===== config.mk =====
export PLATFORM = ihp-sg13g2
export DESIGN_NAME = link_tx_sched_flat
export DESIGN_NICKNAME = d
export VERILOG_FILES = /design/src/rtl/ds_link_pkg.sv /design/src/rtl/link_tx_sched_if.sv /design/src/rtl/credit_ctr.sv /design/src/rtl/link_tx_sched.sv /design/src/flat_wrapper.sv
export SDC_FILE = /design/constraint.sdc
export NUM_CORES = 1
export LEC_CHECK = 0
export BUFFER_PORTS_ARGS = -buffer_cell sg13g2_buf_4
export CAP_MARGIN = 5
export CORE_MARGIN = 17
export CORE_UTILIZATION = 30
export DETAILED_ROUTE_END_ITERATION = 8
export PLACE_DENSITY = 0.49
export SYNTH_ARGS = -nofsm -noshare
export SYNTH_HDL_FRONTEND = slang
export SYNTH_SLANG_ARGS = --single-unit

===== constraint.sdc =====
create_clock -name clk -period 3.2 [get_ports clk]
set_input_delay 0.32 -clock clk [delete_from_list [all_inputs] [get_ports clk]]
set_output_delay 0.32 -clock clk [all_outputs]
set_load 0.02 [all_outputs]

===== src/rtl/ds_link_pkg.sv =====
// ds_link_pkg -- shared definitions for the DS link transmit path.
//   tx_type_e : character type presented to the DS encoder
//   state_e   : transmit scheduler link state
//   req_id_e  : requester identity, used for round-robin memory
//   sel_e     : per-slot character selection inside the scheduler
//   FCT_CREDIT: characters of far-end buffer space announced by one FCT
package ds_link_pkg;

  typedef enum logic [1:0] {
    TYPE_NULL = 2'b00,
    TYPE_FCT  = 2'b01,
    TYPE_DATA = 2'b10
  } tx_type_e;

  typedef enum logic [1:0] {
    OFF = 2'b00,
    RUN = 2'b01,
    ERR = 2'b10
  } state_e;

  typedef enum logic {
    REQ_A = 1'b0,
    REQ_B = 1'b1
  } req_id_e;

  typedef enum logic [1:0] {
    SEL_NULL = 2'b00,
    SEL_FCT  = 2'b01,
    SEL_A    = 2'b10,
    SEL_B    = 2'b11
  } sel_e;

  localparam int FCT_CREDIT = 8;
  localparam int FCT_PEND_W = 3;

endpackage


===== src/rtl/link_tx_sched_if.sv =====
// link_tx_sched_if -- character request and encoder handshake bundle.
//   req_x/data_x/gnt_x : requester x offers data_x, gnt_x marks capture
//   tx_valid/tx_ready  : character presented to / accepted by the encoder
//   tx_type/tx_data    : character type and payload
// Modports: master = scheduler side, slave = requesters plus encoder.
interface link_tx_sched_if #(
  parameter int DATA_W = 8
);
  logic              req_a;
  logic [DATA_W-1:0] data_a;
  logic              gnt_a;
  logic              req_b;
  logic [DATA_W-1:0] data_b;
  logic              gnt_b;
  logic              tx_ready;
  logic              tx_valid;
  logic [1:0]        tx_type;
  logic [DATA_W-1:0] tx_data;

  modport master (
    input  req_a, data_a, req_b, data_b, tx_ready,
    output gnt_a, gnt_b, tx_valid, tx_type, tx_data
  );

  modport slave (
    output req_a, data_a, req_b, data_b, tx_ready,
    input  gnt_a, gnt_b, tx_valid, tx_type, tx_data
  );
endinterface


===== src/rtl/credit_ctr.sv =====
// credit_ctr -- transmit credit counter with overflow detect.
//   clk, rst_n : clock, synchronous active-low reset
//   add8       : an FCT arrived, add FCT_CREDIT
//   sub1       : a data character is being sent, subtract one
//   clr        : link dropped, clear to zero
//   count      : current credit
//   ovf        : combinational; add8 would exceed CREDIT_MAX this cycle
// On overflow the FCT credit is discarded but a concurrent sub1 still applies.
module credit_ctr
  import ds_link_pkg::*;
#(
  parameter int CREDIT_MAX = 56,
  parameter int CREDIT_W   = 6
) (
  input  logic                clk,
  input  logic                rst_n,
  input  logic                add8,
  input  logic                sub1,
  input  logic                clr,
  output logic [CREDIT_W-1:0] count,
  output logic                ovf
);

  // One bit wider so the trial sum cannot wrap before the compare.
  logic [CREDIT_W:0] trial;

  assign trial = {1'b0, count} + (CREDIT_W+1)'(FCT_CREDIT);
  assign ovf   = add8 && (trial > (CREDIT_W+1)'(CREDIT_MAX));

  // NOTE: reset is synchronous, so it lives inside the clocked branch and is
  // only seen on a rising edge; every state register uses <= so all flops
  // update from the same pre-edge values.
  always_ff @(posedge clk) begin
    if (!rst_n) begin
      count <= '0;
    end else if (clr) begin
      count <= '0;
    end else if (add8 && !ovf) begin
      count <= count + CREDIT_W'(FCT_CREDIT) - CREDIT_W'(sub1);
    end else if (sub1) begin
      count <= count - CREDIT_W'(1);
    end
  end

endmodule


===== src/rtl/link_tx_sched.sv =====
// link_tx_sched -- picks one character per slot for the DS encoder:
// pending FCT first, then round-robin data from A/B while credit lasts,
// otherwise NULL. Tracks transmit credit from received FCTs.
//   clk, rst_n  : clock, synchronous active-low reset
//   link_up     : link state machine reports the link usable
//   fct_req     : pulse, local receiver freed space, queue one FCT
//   fct_rx      : pulse, far end sent an FCT, add credit
//   bus         : requester and encoder handshake (master modport)
//   credit      : current transmit credit
//   credit_err  : sticky credit overflow, cleared by a link drop
module link_tx_sched
  import ds_link_pkg::*;
#(
  parameter int DATA_W     = 8,
  parameter int CREDIT_MAX = 56,
  parameter int CREDIT_W   = 6
) (
  input  logic                clk,
  input  logic                rst_n,
  input  logic                link_up,
  input  logic                fct_req,
  input  logic                fct_rx,
  link_tx_sched_if.master     bus,
  output logic [CREDIT_W-1:0] credit,
  output logic                credit_err
);

  state_e                state, state_n;
  req_id_e               last;
  sel_e                  sel;
  tx_type_e              tx_type_n;
  logic [DATA_W-1:0]     tx_data_n;
  logic [FCT_PEND_W-1:0] fct_pend;
  logic                  load, drop, ovf, fct_load, data_load;

  // The output register refills when empty or when its character is taken.
  assign load      = (state != OFF || link_up) && (!bus.tx_valid || bus.tx_ready);
  assign fct_load  = load && (sel == SEL_FCT);
  assign data_load = load && (sel == SEL_A || sel == SEL_B);

  // sel is only non-NULL in RUN, so grants need no separate state term.
  assign bus.gnt_a = rst_n && load && (sel == SEL_A);
  assign bus.gnt_b = rst_n && load && (sel == SEL_B);

  always_comb begin
    sel = SEL_NULL;
    if (state == RUN) begin
      if (fct_pend != '0) begin
        sel = SEL_FCT;
      end else if (credit != '0 && (bus.req_a || bus.req_b)) begin
        if (bus.req_a && bus.req_b) sel = (last == REQ_B) ? SEL_A : SEL_B;
        else                        sel = bus.req_a ? SEL_A : SEL_B;
      end
    end
  end

  always_comb begin
    tx_type_n = TYPE_NULL;
    tx_data_n = '0;
    case (sel)
      SEL_FCT: tx_type_n = TYPE_FCT;
      SEL_A:   begin tx_type_n = TYPE_DATA; tx_data_n = bus.data_a; end
      SEL_B:   begin tx_type_n = TYPE_DATA; tx_data_n = bus.data_b; end
      default: ;
    endcase
  end

  // NOTE: every output of a combinational block gets a default before any
  // branch, so no path leaves it unassigned and no latch is inferred.
  always_comb begin
    state_n = state;
    drop    = 1'b0;
    case (state)
      OFF: if (link_up) state_n = RUN;
      RUN: begin
        if (!link_up) begin
          drop    = 1'b1;
          state_n = OFF;
        end else if (ovf) begin
          state_n = ERR;
        end
      end
      ERR: begin
        if (!link_up) begin
          drop    = 1'b1;
          state_n = OFF;
        end
      end
      default: state_n = OFF;
    endcase
  end

  always_ff @(posedge clk) begin
    if (!rst_n) state <= OFF;
    else        state <= state_n;
  end

  always_ff @(posedge clk) begin
    if (!rst_n) begin
      bus.tx_valid <= 1'b0;
      bus.tx_type  <= TYPE_NULL;
      bus.tx_data  <= '0;
      last         <= REQ_B;
    end else if (drop) begin
      bus.tx_valid <= 1'b0;
      last         <= REQ_B;
    end else if (load) begin
      bus.tx_valid <= 1'b1;
      bus.tx_type  <= tx_type_n;
      bus.tx_data  <= tx_data_n;
      if (sel == SEL_A) last <= REQ_A;
      if (sel == SEL_B) last <= REQ_B;
    end
  end

  // A request and a send in the same cycle cancel; a request at the
  // ceiling with no send is lost.
  always_ff @(posedge clk) begin
    if (!rst_n || drop) begin
      fct_pend <= '0;
    end else begin
      case ({fct_req, fct_load})
        2'b10:   if (fct_pend != '1) fct_pend <= fct_pend + FCT_PEND_W'(1);
        2'b01:   fct_pend <= fct_pend - FCT_PEND_W'(1);
        default: ;
      endcase
    end
  end

  always_ff @(posedge clk) begin
    if (!rst_n || drop) credit_err <= 1'b0;
    else if (ovf)       credit_err <= 1'b1;
  end

  // fct_rx is ignored while the link is OFF.
  credit_ctr #(
    .CREDIT_MAX (CREDIT_MAX),
    .CREDIT_W   (CREDIT_W)
  ) u_credit (
    .clk   (clk),
    .rst_n (rst_n),
    .add8  (fct_rx && state != OFF),
    .sub1  (data_load),
    .clr   (drop),
    .count (credit),
    .ovf   (ovf)
  );

endmodule


===== src/flat_wrapper.sv =====
// flat-port wrapper written by rule: the top's interface ports become plain ports
module link_tx_sched_flat import ds_link_pkg::*;
#(
  parameter int DATA_W     = 8,
  parameter int CREDIT_MAX = 56,
  parameter int CREDIT_W   = 6
)
  (clk, rst_n, link_up, fct_req, fct_rx, credit, credit_err, bus_req_a, bus_data_a, bus_req_b, bus_data_b, bus_tx_ready, bus_gnt_a, bus_gnt_b, bus_tx_valid, bus_tx_type, bus_tx_data);
  link_tx_sched_if #(.DATA_W(DATA_W)) bus_i ();
  input  logic clk;
  input  logic rst_n;
  input  logic link_up;
  input  logic fct_req;
  input  logic fct_rx;
  output logic [CREDIT_W-1:0] credit;
  output logic credit_err;
  input wire logic [$bits(bus_i.req_a)-1:0] bus_req_a;
  input wire logic [$bits(bus_i.data_a)-1:0] bus_data_a;
  input wire logic [$bits(bus_i.req_b)-1:0] bus_req_b;
  input wire logic [$bits(bus_i.data_b)-1:0] bus_data_b;
  input wire logic [$bits(bus_i.tx_ready)-1:0] bus_tx_ready;
  output wire logic [$bits(bus_i.gnt_a)-1:0] bus_gnt_a;
  output wire logic [$bits(bus_i.gnt_b)-1:0] bus_gnt_b;
  output wire logic [$bits(bus_i.tx_valid)-1:0] bus_tx_valid;
  output wire logic [$bits(bus_i.tx_type)-1:0] bus_tx_type;
  output wire logic [$bits(bus_i.tx_data)-1:0] bus_tx_data;
  assign bus_i.req_a = bus_req_a;
  assign bus_i.data_a = bus_data_a;
  assign bus_i.req_b = bus_req_b;
  assign bus_i.data_b = bus_data_b;
  assign bus_i.tx_ready = bus_tx_ready;
  assign bus_gnt_a = bus_i.gnt_a;
  assign bus_gnt_b = bus_i.gnt_b;
  assign bus_tx_valid = bus_i.tx_valid;
  assign bus_tx_type = bus_i.tx_type;
  assign bus_tx_data = bus_i.tx_data;
  link_tx_sched #(.DATA_W(DATA_W), .CREDIT_MAX(CREDIT_MAX), .CREDIT_W(CREDIT_W)) u_core (.clk(clk), .rst_n(rst_n), .link_up(link_up), .fct_req(fct_req), .fct_rx(fct_rx), .bus(bus_i), .credit(credit), .credit_err(credit_err));
endmodule

Yosys cells after proc, flatten, opt, wreduce, memory -nomap -nowiden
Cells that the tools add are included.

word-level totals
  register bits after elaboration = 24
  bits in latches = 0
  memory bits (writable) = 0
  ROM bits = 0
  input bits = 24
  output and inout bits = 20
  logic and storage cells = 83
  memories kept = 0

cells by class
  $add $sub $neg = 6
  $mul = 0
  divide/modulo/power cells = 0
  $lt $le $gt $ge = 1
  equal/unequal tests = 12
  shift operators = 0
  multiplexer cells = 21
  bitwise operators = 2
  reduce and logical (&&, ||, !) cells = 33

operators with widths
  kind                 count
  $mux 2               8
  $pmux 8 s2           1
  $mux 6               2
  $logic_and 1x1->1    11
  $eq 2x2->1 const B   4
  $reduce_bool 2->1    4
  $add 6x4->7 const B  1
  $gt 7x6->1 const B   1
  $add 6x4->6 const B  1
  $eq 2x1->1 const B   3
  $mux 1               6
  $ne 3x3->1 const B   2
  $pmux 2 s3           1
  $pmux 3 s2           1
  $reduce_and 2->1     3
  $reduce_bool 6->1    1
  $reduce_or 2->1      3
  $sub 6x1->6          1
  $sub 6x1->6 const B  1
  $logic_or 1x1->1     5
  $ne 2x2->1 const B   2
  $pmux 2 s2           1
  $add 3x1->3 const B  1
  $logic_not 1->1      3
  7 further kinds      8

Longest topological paths before layout
Gate-level depths: netlist of the first run.

  word-level depth = 10
  mapped depth = 7
  gate-level depth less buffers = 5

Modules after synthesis
A second synthesis of the first run with hierarchy kept.

second synthesis, totals
  cell total of the unflattened synthesis = 173
  area total of the unflattened synthesis = 2556.3 um2

modules (own cells, without submodules)
  module         times used  cells an instance  area an instance (um2)  seq. area each (um2)
  link_tx_sched  1           128                1885.1                  881.8
  credit_ctr     1           45                 671.2                   293.9

Worst setup path before layout of the first run
OpenSTA, ideal clock, no wires.

  path type = register -> output
  start = register u_core.u_credit.count[3]
  end = output port bus_gnt_b
  arrival = 1.022 ns
  data required time = 2.880 ns
  setup slack = 1.858 ns
  stages on the path, launching flop included = 7
  buffers on the path = 1
  cell sequence = dfrbpq_1 or4_1 or3_1 buf_2 nand3_1 a21o_1 nor3_1

between the ends
  cells in the longest elaborated chain, start to end = 7

RTL lines
  what                    line                 RTL
  start, declared         credit_ctr.sv:20     output logic [CREDIT_W-1:0] count,
  start signal, assigned  credit_ctr.sv:39     count <= count + CREDIT_W'(FCT_CREDIT) - CREDIT_W'(sub1);
  start signal, assigned  credit_ctr.sv:41     count <= count - CREDIT_W'(1);
  $reduce_bool 6->1       link_tx_sched.sv:50  end else if (credit != '0 && (bus.req_a || bus.req_b)) begin
  $logic_and 1x1->1       link_tx_sched.sv:50
  $mux 2                  link_tx_sched.sv:50
  $mux 2                  link_tx_sched.sv:48  if (fct_pend != '0) begin
  $mux 2                  link_tx_sched.sv:47  if (state == RUN) begin
  $eq 2x2->1              link_tx_sched.sv:43  assign bus.gnt_b = rst_n && load && (sel == SEL_B);
  $logic_and 1x1->1       link_tx_sched.sv:43
  end, declared           flat_wrapper.sv:23   output wire logic [$bits(bus_i.gnt_b)-1:0] bus_gnt_b;

Every way passes these cells.

Worst setup path after layout of the first run
  start = register u_core.fct_pend[0]
  end = output port bus_gnt_a

between the ends
  cells in the longest elaborated chain, start to end = 5

RTL lines
  what                    line                  RTL
  start, declared         link_tx_sched.sv:33   logic [FCT_PEND_W-1:0] fct_pend;
  start signal, assigned  link_tx_sched.sv:123  2'b10: if (fct_pend != '1) fct_pend <= fct_pend + FCT_PEND_W'(1);
  start signal, assigned  link_tx_sched.sv:124  2'b01: fct_pend <= fct_pend - FCT_PEND_W'(1);
  $reduce_bool 3->1       link_tx_sched.sv:48
  $mux 2                  link_tx_sched.sv:48
  $mux 2                  link_tx_sched.sv:47
  $eq 2x2->1              link_tx_sched.sv:42   assign bus.gnt_a = rst_n && load && (sel == SEL_A);
  $logic_and 1x1->1       link_tx_sched.sv:42
  end, declared           flat_wrapper.sv:22    output wire logic [$bits(bus_i.gnt_a)-1:0] bus_gnt_a;

Every way passes these cells.

==> results of run 1 <==
==> stage by stage <==
step            util  power, W  worst slack [ns]  cells  hold slack, ns
2_1_floorplan      -  0.000466              1.86    176           0.311
3_3_place_gp   0.411  0.000501              1.70    218           0.280
3_5_place_dp   0.411  0.000502              1.67    218           0.282
4_1_cts        0.420  0.000628              1.54    223           0.280
5_1_grt        0.420  0.000645              1.42    223           0.274
6_report       0.420  0.000619              1.52    223           0.291
==> final timing paths <==
path / startpoint / end / slack (ns)
worst max-delay path: u_core.fct_pend[0] / bus_gnt_a / 1.52
worst min-delay path: rst_n / u_core.bus.tx_type[1] / 0.29
worst max register to register: u_core.state[1] / u_core.fct_pend[1] / 1.77
worst min register to register: u_core.credit_err / u_core.credit_err / 0.29
==> synthesized netlist by cell type, types with 3 or more instances <==
cell	count	share of area
sg13g2_a22oi_1	9	0.041
sg13g2_nor3_1	5	0.019
sg13g2_xnor2_1	3	0.018
sg13g2_buf_1	5	0.015
sg13g2_o21ai_1	14	0.053
sg13g2_and2_1	5	0.019
sg13g2_a21oi_1	20	0.075
sg13g2_nand4_1	4	0.018
sg13g2_nand2b_1	4	0.015
sg13g2_nor4_1	6	0.027
sg13g2_inv_1	5	0.011
sg13g2_dfrbpq_1	24	0.49
sg13g2_nor2_1	18	0.054
sg13g2_nand2_1	8	0.024
==> kinds of logic (layout without fill, tap and decap cells) <==
| group | after synthesis | in the layout | synth area share |
|---|---|---|---|
| mux | 2 | 2 | 0.0151 |
| other cells | 1 | 24 | 0.00301 |
| buf+inv | 11 | 58 | 0.0301 |
| xor+xnor | 4 | 4 | 0.0241 |
| compound gates | 45 | 45 | 0.180 |
| flops | 24 | 24 | 0.488 |
| simple gates | 66 | 66 | 0.259 |
==> state kept, by name (all words and copies together) (netlist names) <==
| register | flops |
|---|---|
| u_core.bus.tx_data | 8 |
| u_core.u_credit.count | 6 |
| u_core.fct_pend | 3 |
| u_core.bus.tx_type | 2 |
| u_core.state | 2 |
| u_core.bus.tx_valid | 1 |
| u_core.credit_err | 1 |
| u_core.last | 1 |
==> layer usage <==
metal	GRT usage	up-vias	wire length, microns
Metal3	0.0787	14	2460
Metal1	-	689	-
Metal4	0	0	57
Metal5	0	-	0
Metal2	0.116	574	2720
==> power groups by stage <==
| stage | logic [W] | registers, W | clock network, W |
|---|---|---|---|
| 2_1_floorplan | 0.0000327 | 0.000433 | 0 |
| 6_report | 0.0000719 | 0.000425 | 0.000122 |
| 3_3_place_gp | 0.0000710 | 0.000430 | 0 |
| 3_5_place_dp | 0.0000716 | 0.000430 | 0 |
| 5_1_grt | 0.0000789 | 0.000426 | 0.000141 |
| 4_1_cts | 0.0000720 | 0.000425 | 0.000132 |
==> final cells by class <==
cell class	instances	area share
sequential	24	0.360
multi-input combinational	117	0.353
timing repair buffer	48	0.202
tie	24	0.0534
clock buffer	5	0.0222
inverter	5	0.00834
==> critical path: cells and delay by family, from the launching register on <==
kind | cells | cell delay [ns]
DFF | 1 | 0.25
buffers and inverters | 1 | 0.10
and+or+nand+nor | 5 | 0.82
==> metrics.log, run 1 <==
[metrics] result of the run: complete, no violations
[metrics] Sequential Area: 0.00118 sq mm
[metrics] Std-Cell Rows: 23
[metrics] fin crit period: 1.68 ns
[metrics] drt pass-1 iters: 3
[metrics] number of diodes added for antenna fixing: 0
[metrics] # setup viols final: 0
[metrics] Via density: 5.73
[metrics] type of element launching the critical path: flip-flop
[metrics] maximum vdd drop: 1.29 mV
[metrics] H-tree levels: 2
[metrics] vias in the first global route: 1,255
[metrics] data arrival time of the critical path: 1.36 ns
[metrics] TritonCTS clock tree: built
[metrics] Max Transition Viols Final: 0
[metrics] slowest cell on the critical path: sg13g2_dfrbpq_1
[metrics] initial core utilization: 0.310
[metrics] number of failing hold endpoints at the final stage: 0
[metrics] stage delay of the slowest cell on the critical path: 0.25 ns
[metrics] leftover overflow at the end of global routing: 0
[metrics] horizontal extent of the die: 124 microns
[metrics] relative area change from synthesis to final layout: 35.5%
[metrics] net count reported at finish: 249
[metrics] Seq/Total Area, Yosys: 0.488
[metrics] type of the setup path with the least slack: flip-flop to output pin
[metrics] Worst setup EP type: output pin
[metrics] worst-case clock skew: 0.00299 ns
[metrics] GPL Wtd Cong: 0.562
[metrics] number of buffers on the longest clock path: 2
[metrics] number of placed I/O pins: 44
[metrics] gate count of the mapped netlist: 153
[metrics] clock group share of total power: 0.198
[metrics] placed instance area: 0.00319 sq mm
[metrics] Req. time, crit path: 2.88 ns
[metrics] sequence of cells on the critical path: nor3_2 > nor2b_2 > nand3_1 > nor2_1 > and2_1 > buf_4
[metrics] register clock-pin slew on the reported worst setup and hold paths: 0.05 ns
[metrics] post-DR wirelength/cell: 23.5 microns
[metrics] ys flop type: sg13g2_dfrbpq_1
[metrics] tap cells: 0
[metrics] DRC violation count after routing: 0
[metrics] Core Box Area: 0.00776 sq mm
[metrics] sink count of the clock tree: 24
[metrics] Resized Gates After CTS: 0
[metrics] worst slew margin relative to its limit: 0.777
[metrics] total area of multi-input combinational cells: 0.00115 sq mm
[metrics] Fin Setup TNS: 0 ns
[metrics] Clk Latency, worst-skew pair: 0.19 ns
[metrics] leakage dissipation: 300 nW
[metrics] overall routing resource usage: 0.0475
[metrics] vertical die dimension: 124 microns
[metrics] Maximum Capacitance Violations: 0
[metrics] drt first-iter violations: 41
[metrics] power density normalized to cell area: 190 mW/mm^2
[metrics] Sw Pwr: 0.000109 W
[metrics] commonest cells after routing, fill and taps aside: sg13g2_buf_4, sg13g2_dfrbpq_1, sg13g2_tiehi, sg13g2_a21oi_1, sg13g2_nor2_1
[metrics] hold path depth: 2
[metrics] netlist area before placement: 0.00241 sq mm
[metrics] post-route antenna net violation count: 0
[metrics] quantity of I/O buffers inserted on ports: 43
[metrics] number of max-fanout violations in the final report: 0
[metrics] number of warning messages in the yosys log: 1
[metrics] Clk Tree Root Cell: sg13g2_buf_4
[metrics] portion of total power attributed to combinational logic: 0.116
[metrics] hold buffer count at CTS: 0
[metrics] overall die area: 0.0153 sq mm
[metrics] post-synthesis area per instance: 15.7 sq um
[metrics] post-layout instance area: 0.00326 sq mm
[metrics] Fillers: 478
[metrics] power share of the sequential group: 0.686
[metrics] period utilization: 0.524
[metrics] internal power consumption: 0.000510 W
[metrics] DPL Wire Length: 4320 microns
[metrics] number of register bits inferred by synthesis: 24
[metrics] actual slew at the worst max-slew pin: 0.559 ns
[metrics] critical-path maximum fanout: 8
[metrics] wire length reported by the detailed router: 5240 microns
[metrics] largest net degree at the start of global routing: 9
[metrics] synth unique cells: 32
[metrics] wire length of the first global-routing pass: 7950 microns
[metrics] share of total power consumed by net switching: 0.176
[metrics] DR vias: 1,277
[metrics] share of cells above drive strength 1: 0.233
[metrics] setup repair after global routing missed its margin: no
[metrics] highest attainable clock frequency: 596 MHz
[metrics] Post-CTS Setup Inserts: 0
[metrics] number of antenna violations at the first check in global routing: 0
[metrics] worst min-delay path category: input pin to flip-flop
[metrics] number of cells on the worst reg-to-reg path: 4
[metrics] commonest non-fill, non-tap cell in the layout: sg13g2_buf_4
[metrics] CTS buffer count: 5
Note: power is estimated with default switching activity, not from simulation.
==> run 2, diff against run 1 <==
Settings changed: PLACE_DENSITY 0.49 to 0.51.
Clock period 3.2 ns to 1.5 ns, I/O delays scaled along.
==> metrics.log, run 2 (synthesis results as in run 1) <==
[metrics] number of flip-flops under the largest register name: 8 (unchanged)
[metrics] power density normalized to cell area: 396 mW/mm^2 (was 190 mW/mm^2)
[metrics] Clk Tree Root Cell: sg13g2_buf_4 (unchanged)
[metrics] hold buffer count at CTS: 0 (unchanged)
[metrics] critical-path maximum fanout: 7 (was 8)
[metrics] share of cells above drive strength 1: 0.244 (was 0.233)
[metrics] wire length the detailed router placed on Metal2: 2900 microns (was 2720 microns)
[metrics] commonest cells after routing, fill and taps aside: sg13g2_buf_4, sg13g2_tiehi, sg13g2_dfrbpq_1, sg13g2_a21oi_1, sg13g2_nor2_1 (was sg13g2_buf_4, sg13g2_dfrbpq_1, sg13g2_tiehi, sg13g2_a21oi_1, sg13g2_nor2_1)
[metrics] # setup viols final: 0 (unchanged)
[metrics] number of failing hold endpoints at the final stage: 0 (unchanged)
[metrics] Maximum Capacitance Violations: 0 (unchanged)
[metrics] net count reported at finish: 260 (was 249)
[metrics] critical register-to-register path startpoint: u_core.fct_pend[1] (was u_core.state[1])
[metrics] Clk Latency, worst-skew pair: 0.20 ns (was 0.19 ns)
[metrics] result of the run: complete, no violations (unchanged)
[metrics] data arrival time of the critical path: 1.25 ns (was 1.36 ns)
[metrics] initial core utilization: 0.310 (unchanged)
[metrics] CTS buffer count: 5 (unchanged)
[metrics] DPL Wire Length: 4310 microns (was 4320 microns)
[metrics] setup slack at placement: 0.145 ns (was 1.67 ns)
[metrics] H-tree levels: 2 (unchanged)
[metrics] highest attainable clock frequency: 713 MHz
[metrics] overall die area: 0.0153 sq mm (unchanged)
[metrics] drt pass-1 iters: 4 (was 3)
[metrics] Req. time, crit path: 1.35 ns (was 2.88 ns)
[metrics] TritonCTS clock tree: built (unchanged)
[metrics] Sequential Area: 0.00118 sq mm (about the same)
[metrics] cell family with most CP delay: simple AND/OR/NAND/NOR gates (unchanged)
[metrics] slowest cell on the critical path: sg13g2_or4_1 (was sg13g2_dfrbpq_1)
[metrics] number of buffers on the longest clock path: 2 (unchanged)
[metrics] GPL Wtd Cong: 0.543 (was 0.562)
[metrics] wire length of the first global-routing pass: 8330 microns (was 7950 microns)
[metrics] share of the core filled with cells in the final layout: 0.433 (was 0.420)
[metrics] Largest regs: u_core.bus.tx_data (8), u_core.u_credit.count (6), u_core.fct_pend (3) (unchanged)
[metrics] min setup slack post-route: 0.0974 ns (was 1.52 ns)
[metrics] sequence of cells on the critical path: or4_1 > or3_2 > nand3_1 > a21o_1 > and2_1 > buf_4 (was nor3_2 > nor2b_2 > nand3_1 > nor2_1 > and2_1 > buf_4)
[metrics] vias in the first global route: 1,324 (was 1,255)
[metrics] hold path start: link_up (was rst_n)
[metrics] Fillers: 506 (was 478)
[metrics] post-route antenna net violation count: 0 (unchanged)
[metrics] Std-Cell Rows: 23 (unchanged)
[metrics] register clock-pin slew on the reported worst setup and hold paths: 0.05 ns (about the same)
[metrics] actual slew at the worst max-slew pin: 0.265 ns (was 0.559 ns)
[metrics] Core Box Area: 0.00776 sq mm (unchanged)
[metrics] Worst setup EP type: output pin (unchanged)
[metrics] number of cells on the worst reg-to-reg path: 5 (was 4)
[metrics] tap cells: 0 (unchanged)
[metrics] leftover overflow at the end of global routing: 0 (unchanged)
[metrics] instance count after placement with tap cells included: 221 (was 218)
[metrics] post-layout instance area: 0.00336 sq mm (was 0.00326 sq mm)
[metrics] post-DR wirelength/cell: 22.7 microns (was 23.5 microns)
[metrics] Max Transition Viols Final: 0 (unchanged)
[metrics] final instance count without filler cells: 234 (was 223)
[metrics] critical path depth in cells: 6 (unchanged)
[metrics] Worst Hold Margin: 0.126 ns (was 0.291 ns)
[metrics] DRC violation count after routing: 0 (unchanged)
[metrics] Metal4 routed WL: 75 microns (was 57 microns)
[metrics] worst-case clock skew: 0.00679 ns (was 0.00299 ns)
[metrics] number of placed I/O pins: 44 (unchanged)
[metrics] drt first-iter violations: 79 (was 41)
[metrics] total area of multi-input combinational cells: 0.00116 sq mm (was 0.00115 sq mm)
[metrics] vertical die dimension: 124 microns (unchanged)
[metrics] commonest non-fill, non-tap cell in the layout: sg13g2_buf_4 (unchanged)
[metrics] DR vias: 1,292 (was 1,277)
[metrics] period utilization: 0.935
[metrics] hold path depth: 3 (was 2)
[metrics] worst reg2reg setup slack: 0.18 ns (was 1.77 ns)
[metrics] placed instance area: 0.00321 sq mm (was 0.00319 sq mm)
[metrics] worst min-delay path category: input pin to flip-flop (unchanged)
[metrics] largest net degree at the start of global routing: 9 (unchanged)
[metrics] relative area change from synthesis to final layout: 39.6% (was 35.5%)
[metrics] stage delay of the slowest cell on the critical path: 0.24 ns (was 0.25 ns)
[metrics] Metal3 wirelength from detailed routing: 2340 microns (was 2460 microns)
[metrics] horizontal extent of the die: 124 microns (unchanged)
[metrics] Via density: 5.52 (was 5.73)
[metrics] reg-to-reg endpoint: u_core.u_credit.count[4] (was u_core.fct_pend[1])
[metrics] number of antenna violations at the first check in global routing: 0 (unchanged)
[metrics] fin crit period: 1.40 ns
[metrics] leakage dissipation: 288 nW (was 300 nW)
[metrics] worst slew margin relative to its limit: 0.894 (was 0.777)
[metrics] Worst Hold End: u_core.state[1] (was u_core.bus.tx_type[1])
[metrics] wire length reported by the detailed router: 5310 microns (was 5240 microns)
[metrics] type of the setup path with the least slack: flip-flop to output pin (unchanged)
[metrics] number of diodes added for antenna fixing: 0 (unchanged)
[metrics] overall routing resource usage: 0.0492 (was 0.0475)
[metrics] maximum vdd drop: 2.04 mV (was 1.29 mV)
[metrics] Buf+Inv Stages, Crit Path: 1 (unchanged)
[metrics] register with the most flip-flops: u_core.bus.tx_data (unchanged)
[metrics] quantity of I/O buffers inserted on ports: 43 (unchanged)
[metrics] sink count of the clock tree: 24 (unchanged)
[metrics] number of max-fanout violations in the final report: 0 (unchanged)
[metrics] type of element launching the critical path: flip-flop (unchanged)
run 2: cell types whose count changed in the layout (fill, tap and decap cells not counted):
cell,change
sg13g2_buf_1,+10
sg13g2_or3_1,-1
sg13g2_dfrbpq_1,-2
sg13g2_dfrbpq_2,+2
sg13g2_nor3_1,-1
sg13g2_or3_2,+1
sg13g2_buf_4,+1
sg13g2_nor3_2,+1
run 2: report_power, final:
part / switching, W / internal (W)
sequential: 0.0000168 / 0.000890
clock: 0.000136 / 0.000123
combinational: 0.0000809 / 0.0000821
run 2: timing repair:
item,in CTS,in global routing
cloned,0,0
resized for setup,0,4
setup buffers,2,6
pin swaps,1,3
endpoints found under the setup margin,2,2
run 2: metrics by stage:
step            TNS [ns]  power, W
3_3_place_gp           0   0.00107
6_report               0   0.00133
2_1_floorplan          0  0.000993
5_1_grt        -0.000478   0.00139
4_1_cts                0   0.00134
3_5_place_dp           0   0.00107
run 2: worst min-delay path: cells and delay by family:
family / cells / cell delay (ns)
simple gates: 1 / 0.05
compound gates: 1 / 0.03
buf+inv: 1 / 0.06
run 2: layout make-up:
cell class	count	share of cell area
clock buffers	5	0.0216
inverters	5	0.00809
multi-input cells	117	0.345
flip-flops and latches	24	0.351
tie cells	24	0.0518
repair buffers	59	0.222
run 2: worst max path at each step:
| stage | from | end |
|---|---|---|
| floorplan | u_core.u_credit.count[3] | u_core.u_credit.count[4] |
| global route | u_core.u_credit.count[3] | bus_gnt_a |
| global placement | u_core.fct_pend[0] | u_core.u_credit.count[4] |
| finish | u_core.u_credit.count[3] | bus_gnt_a |
| CTS | u_core.u_credit.count[3] | bus_gnt_a |
| detailed placement | u_core.fct_pend[0] | u_core.u_credit.count[4] |
run 2: routing by layer:
metal   share of wire  vias to the layer above  GRT usage
Metal1              -                      711          -
Metal2           0.55                      564      0.124
Metal3           0.44                       17     0.0787
Metal4          0.014                        0          0
Metal5              0                        -          0
==> run 3, diff against run 2 <==
Settings changed: CORE_UTILIZATION 30 to 43, PLACE_DENSITY 0.51 to 0.69.
==> metrics.log, run 3 (synthesis results as in run 1) <==
[metrics] number of antenna violations at the first check in global routing: 0 (unchanged)
[metrics] actual slew at the worst max-slew pin: 0.501 ns (was 0.265 ns)
[metrics] post-DR wirelength/cell: 22.8 microns (was 22.7 microns)
[metrics] power density normalized to cell area: 400 mW/mm^2 (was 396 mW/mm^2)
[metrics] number of flip-flops under the largest register name: 8 (unchanged)
[metrics] wire length of the first global-routing pass: 7980 microns (was 8330 microns)
[metrics] vias in the first global route: 1,267 (was 1,324)
[metrics] Sw Pwr: 0.000229 W (was 0.000234 W)
[metrics] CTS buffer count: 5 (unchanged)
[metrics] Max Transition Viols Final: 0 (unchanged)
[metrics] Std-Cell Rows: 19 (was 23)
[metrics] worst reg2reg setup slack: 0.10 ns (was 0.18 ns)
[metrics] drt first-iter violations: 80 (was 79)
[metrics] leakage dissipation: 145 nW (was 288 nW)
[metrics] hold path start: rst_n (was link_up)
[metrics] number of placed I/O pins: 44 (unchanged)
[metrics] critical-path maximum fanout: 8 (was 7)
[metrics] data arrival time of the critical path: 1.27 ns (was 1.25 ns)
[metrics] worst min-delay path category: input pin to flip-flop (unchanged)
[metrics] clock group share of total power: 0.194 (was 0.195)
[metrics] portion of total power attributed to combinational logic: 0.119 (was 0.123)
[metrics] number of cells on the worst reg-to-reg path: 5 (unchanged)
[metrics] number of max-fanout violations in the final report: 0 (unchanged)
[metrics] reg-to-reg endpoint: u_core.u_credit.count[4] (unchanged)
[metrics] internal power consumption: 0.00109 W (was 0.00110 W)
[metrics] tap cells: 0 (unchanged)
[metrics] Clk Latency, worst-skew pair: 0.19 ns (was 0.20 ns)
[metrics] GPL Wtd Cong: 0.504 (was 0.543)
[metrics] DR vias: 1,293 (was 1,292)
[metrics] placed instance area: 0.00320 sq mm (was 0.00321 sq mm)
[metrics] drt pass-1 iters: 4 (unchanged)
[metrics] setup repair after global routing missed its margin: no
[metrics] cell family with most CP delay: simple AND/OR/NAND/NOR gates (unchanged)
[metrics] highest attainable clock frequency: 705 MHz (was 713 MHz)
[metrics] type of element launching the critical path: flip-flop (unchanged)
[metrics] overall die area: 0.0118 sq mm (was 0.0153 sq mm)
[metrics] quantity of I/O buffers inserted on ports: 43 (unchanged)
[metrics] Worst setup EP type: output pin (unchanged)
[metrics] maximum vdd drop: 4.87 mV (was 2.04 mV)
[metrics] post-layout instance area: 0.00330 sq mm (was 0.00336 sq mm)
[metrics] DRC violation count after routing: 0 (unchanged)
[metrics] share of cells above drive strength 1: 0.242 (was 0.244)
[metrics] result of the run: complete, no violations (unchanged)
[metrics] worst-case clock skew: 0.00574 ns (was 0.00679 ns)
[metrics] commonest cells after routing, fill and taps aside: sg13g2_buf_4, sg13g2_tiehi, sg13g2_dfrbpq_1, sg13g2_a21oi_1, sg13g2_nor2_1 (unchanged)
[metrics] fin crit period: 1.42 ns (was 1.40 ns)
[metrics] largest net degree at the start of global routing: 9 (unchanged)
[metrics] number of failing hold endpoints at the final stage: 0 (unchanged)
[metrics] Clk Tree Root Cell: sg13g2_buf_4 (unchanged)
[metrics] Worst Hold End: u_core.bus.tx_type[1] (was u_core.state[1])
[metrics] Via density: 5.70 (was 5.52)
[metrics] leftover overflow at the end of global routing: 0 (unchanged)
[metrics] type of the setup path with the least slack: flip-flop to output pin (unchanged)
[metrics] TritonCTS clock tree: built (unchanged)
[metrics] sink count of the clock tree: 24 (unchanged)
[metrics] power share of the sequential group: 0.687 (was 0.682)
[metrics] period utilization: 0.945 (was 0.935)
[metrics] horizontal extent of the die: 109 microns (was 124 microns)
[metrics] sequence of cells on the critical path: nor3_2 > nor2b_2 > nand3_1 > buf_4 > nor2_1 > and2_1 > buf_4 (was or4_1 > or3_2 > nand3_1 > a21o_1 > and2_1 > buf_4)
[metrics] Fin Setup TNS: 0 ns (unchanged)
[metrics] slowest cell on the critical path: sg13g2_dfrbpq_1 (was sg13g2_or4_1)
[metrics] Req. time, crit path: 1.35 ns (about the same)
[metrics] wire length reported by the detailed router: 5180 microns (was 5310 microns)
[metrics] number of diodes added for antenna fixing: 0 (unchanged)
[metrics] Buf+Inv Stages, Crit Path: 2 (was 1)
[metrics] commonest non-fill, non-tap cell in the layout: sg13g2_buf_4 (unchanged)
[metrics] relative area change from synthesis to final layout: 37.2% (was 39.6%)
[metrics] number of buffers on the longest clock path: 2 (unchanged)
[metrics] net count reported at finish: 253 (was 260)
[metrics] initial core utilization: 0.451 (was 0.310)
[metrics] H-tree levels: 2 (unchanged)
[metrics] worst slew margin relative to its limit: 0.800 (was 0.894)
[metrics] register with the most flip-flops: u_core.bus.tx_data (unchanged)
[metrics] cell seen most often among critical-path stages: sg13g2_buf_4
[metrics] overall routing resource usage: 0.0610 (was 0.0492)
[metrics] vertical die dimension: 109 microns (was 124 microns)
[metrics] stage delay of the slowest cell on the critical path: 0.25 ns (was 0.24 ns)
[metrics] critical register-to-register path startpoint: u_core.fct_pend[0] (was u_core.fct_pend[1])
[metrics] Maximum Capacitance Violations: 0 (unchanged)
[metrics] Largest regs: u_core.bus.tx_data (8), u_core.u_credit.count (6), u_core.fct_pend (3) (unchanged)
[metrics] # setup viols final: 0 (unchanged)
[metrics] post-route antenna net violation count: 0 (unchanged)
[metrics] share of total power consumed by net switching: 0.174 (was 0.176)
[metrics] hold path depth: 2 (was 3)
[metrics] Core Box Area: 0.00534 sq mm (was 0.00776 sq mm)
[metrics] DPL Wire Length: 4320 microns (was 4310 microns)
[metrics] register clock-pin slew on the reported worst setup and hold paths: 0.04 ns (was 0.05 ns)
==> run 3: cell types whose count changed in the layout (fill, tap and decap cells not counted) <==
| cell | delta |
|---|---|
| sg13g2_buf_1 | -7 |
| sg13g2_nor3_2 | -1 |
| sg13g2_nor3_1 | +1 |
| sg13g2_dfrbpq_2 | -1 |
| sg13g2_dfrbpq_1 | +1 |
==> run 3: metrics by stage <==
stage               hold slack [ns]  total power, W  instances  utilization  setup slack [ns]
global route                  0.113         0.00137        227        0.618          0.000912
finish                        0.122         0.00132        227        0.618            0.0821
detailed placement            0.286         0.00107        220        0.600             0.137
global placement              0.274         0.00107        220        0.600             0.212
floorplan                     0.244        0.000993        176            -             0.261
CTS                           0.115         0.00133        226        0.615            0.0488
==> run 3: per-layer routing <==
metal   routed length (microns)  vias to the layer above  track usage
Metal1                        -                      696            -
Metal2                     2830                      565        0.159
Metal3                     2200                       32       0.0934
Metal5                        0                        -            0
Metal4                      145                        0            0
==> run 3: power by group through the flow <==
stage	Clock (W)	Combinational [W]	Sequential, W
final	0.000256	0.000157	0.000907
after global routing	0.000287	0.000171	0.000908
after CTS	0.000268	0.000156	0.000906
after detailed placement	0	0.000155	0.000917
after global placement	0	0.000150	0.000916
after floorplan	0	0.0000698	0.000923
==> run 3: worst max path at each step <==
stage / startpoint / to / slack (ns) / depth (start not counted)
6_report: u_core.fct_pend[0] / bus_gnt_a / 0.08 / 7
5_1_grt: u_core.state[0] / u_core.fct_pend[1] / 0.0009 / 4
4_1_cts: u_core.u_credit.count[3] / bus_gnt_a / 0.05 / 6
3_5_place_dp: u_core.fct_pend[0] / u_core.u_credit.count[4] / 0.14 / 5
3_3_place_gp: u_core.fct_pend[0] / u_core.u_credit.count[4] / 0.21 / 5
2_1_floorplan: u_core.u_credit.count[3] / u_core.u_credit.count[4] / 0.26 / 6
==> run 3: what timing repair did <==
action                                  4_1_cts  5_1_grt
setup buffers                                 1        1
endpoints found under the setup margin        2        2
pin swaps                                     1        0
resized for setup                             0        2
hold endpoints to repair                      0        0
hold buffers                                  0        0
==> run 3: final cells by class <==
| cell class | instances | area [sq um] |
|---|---|---|
| clock buffers | 5 | 72.6 |
| fillers | 294 | 2040 |
| inverters | 5 | 27.2 |
| multi-input cells | 117 | 1150 |
| flip-flops and latches | 24 | 1180 |
| tie cells | 24 | 174 |
| repair buffers | 52 | 697 |
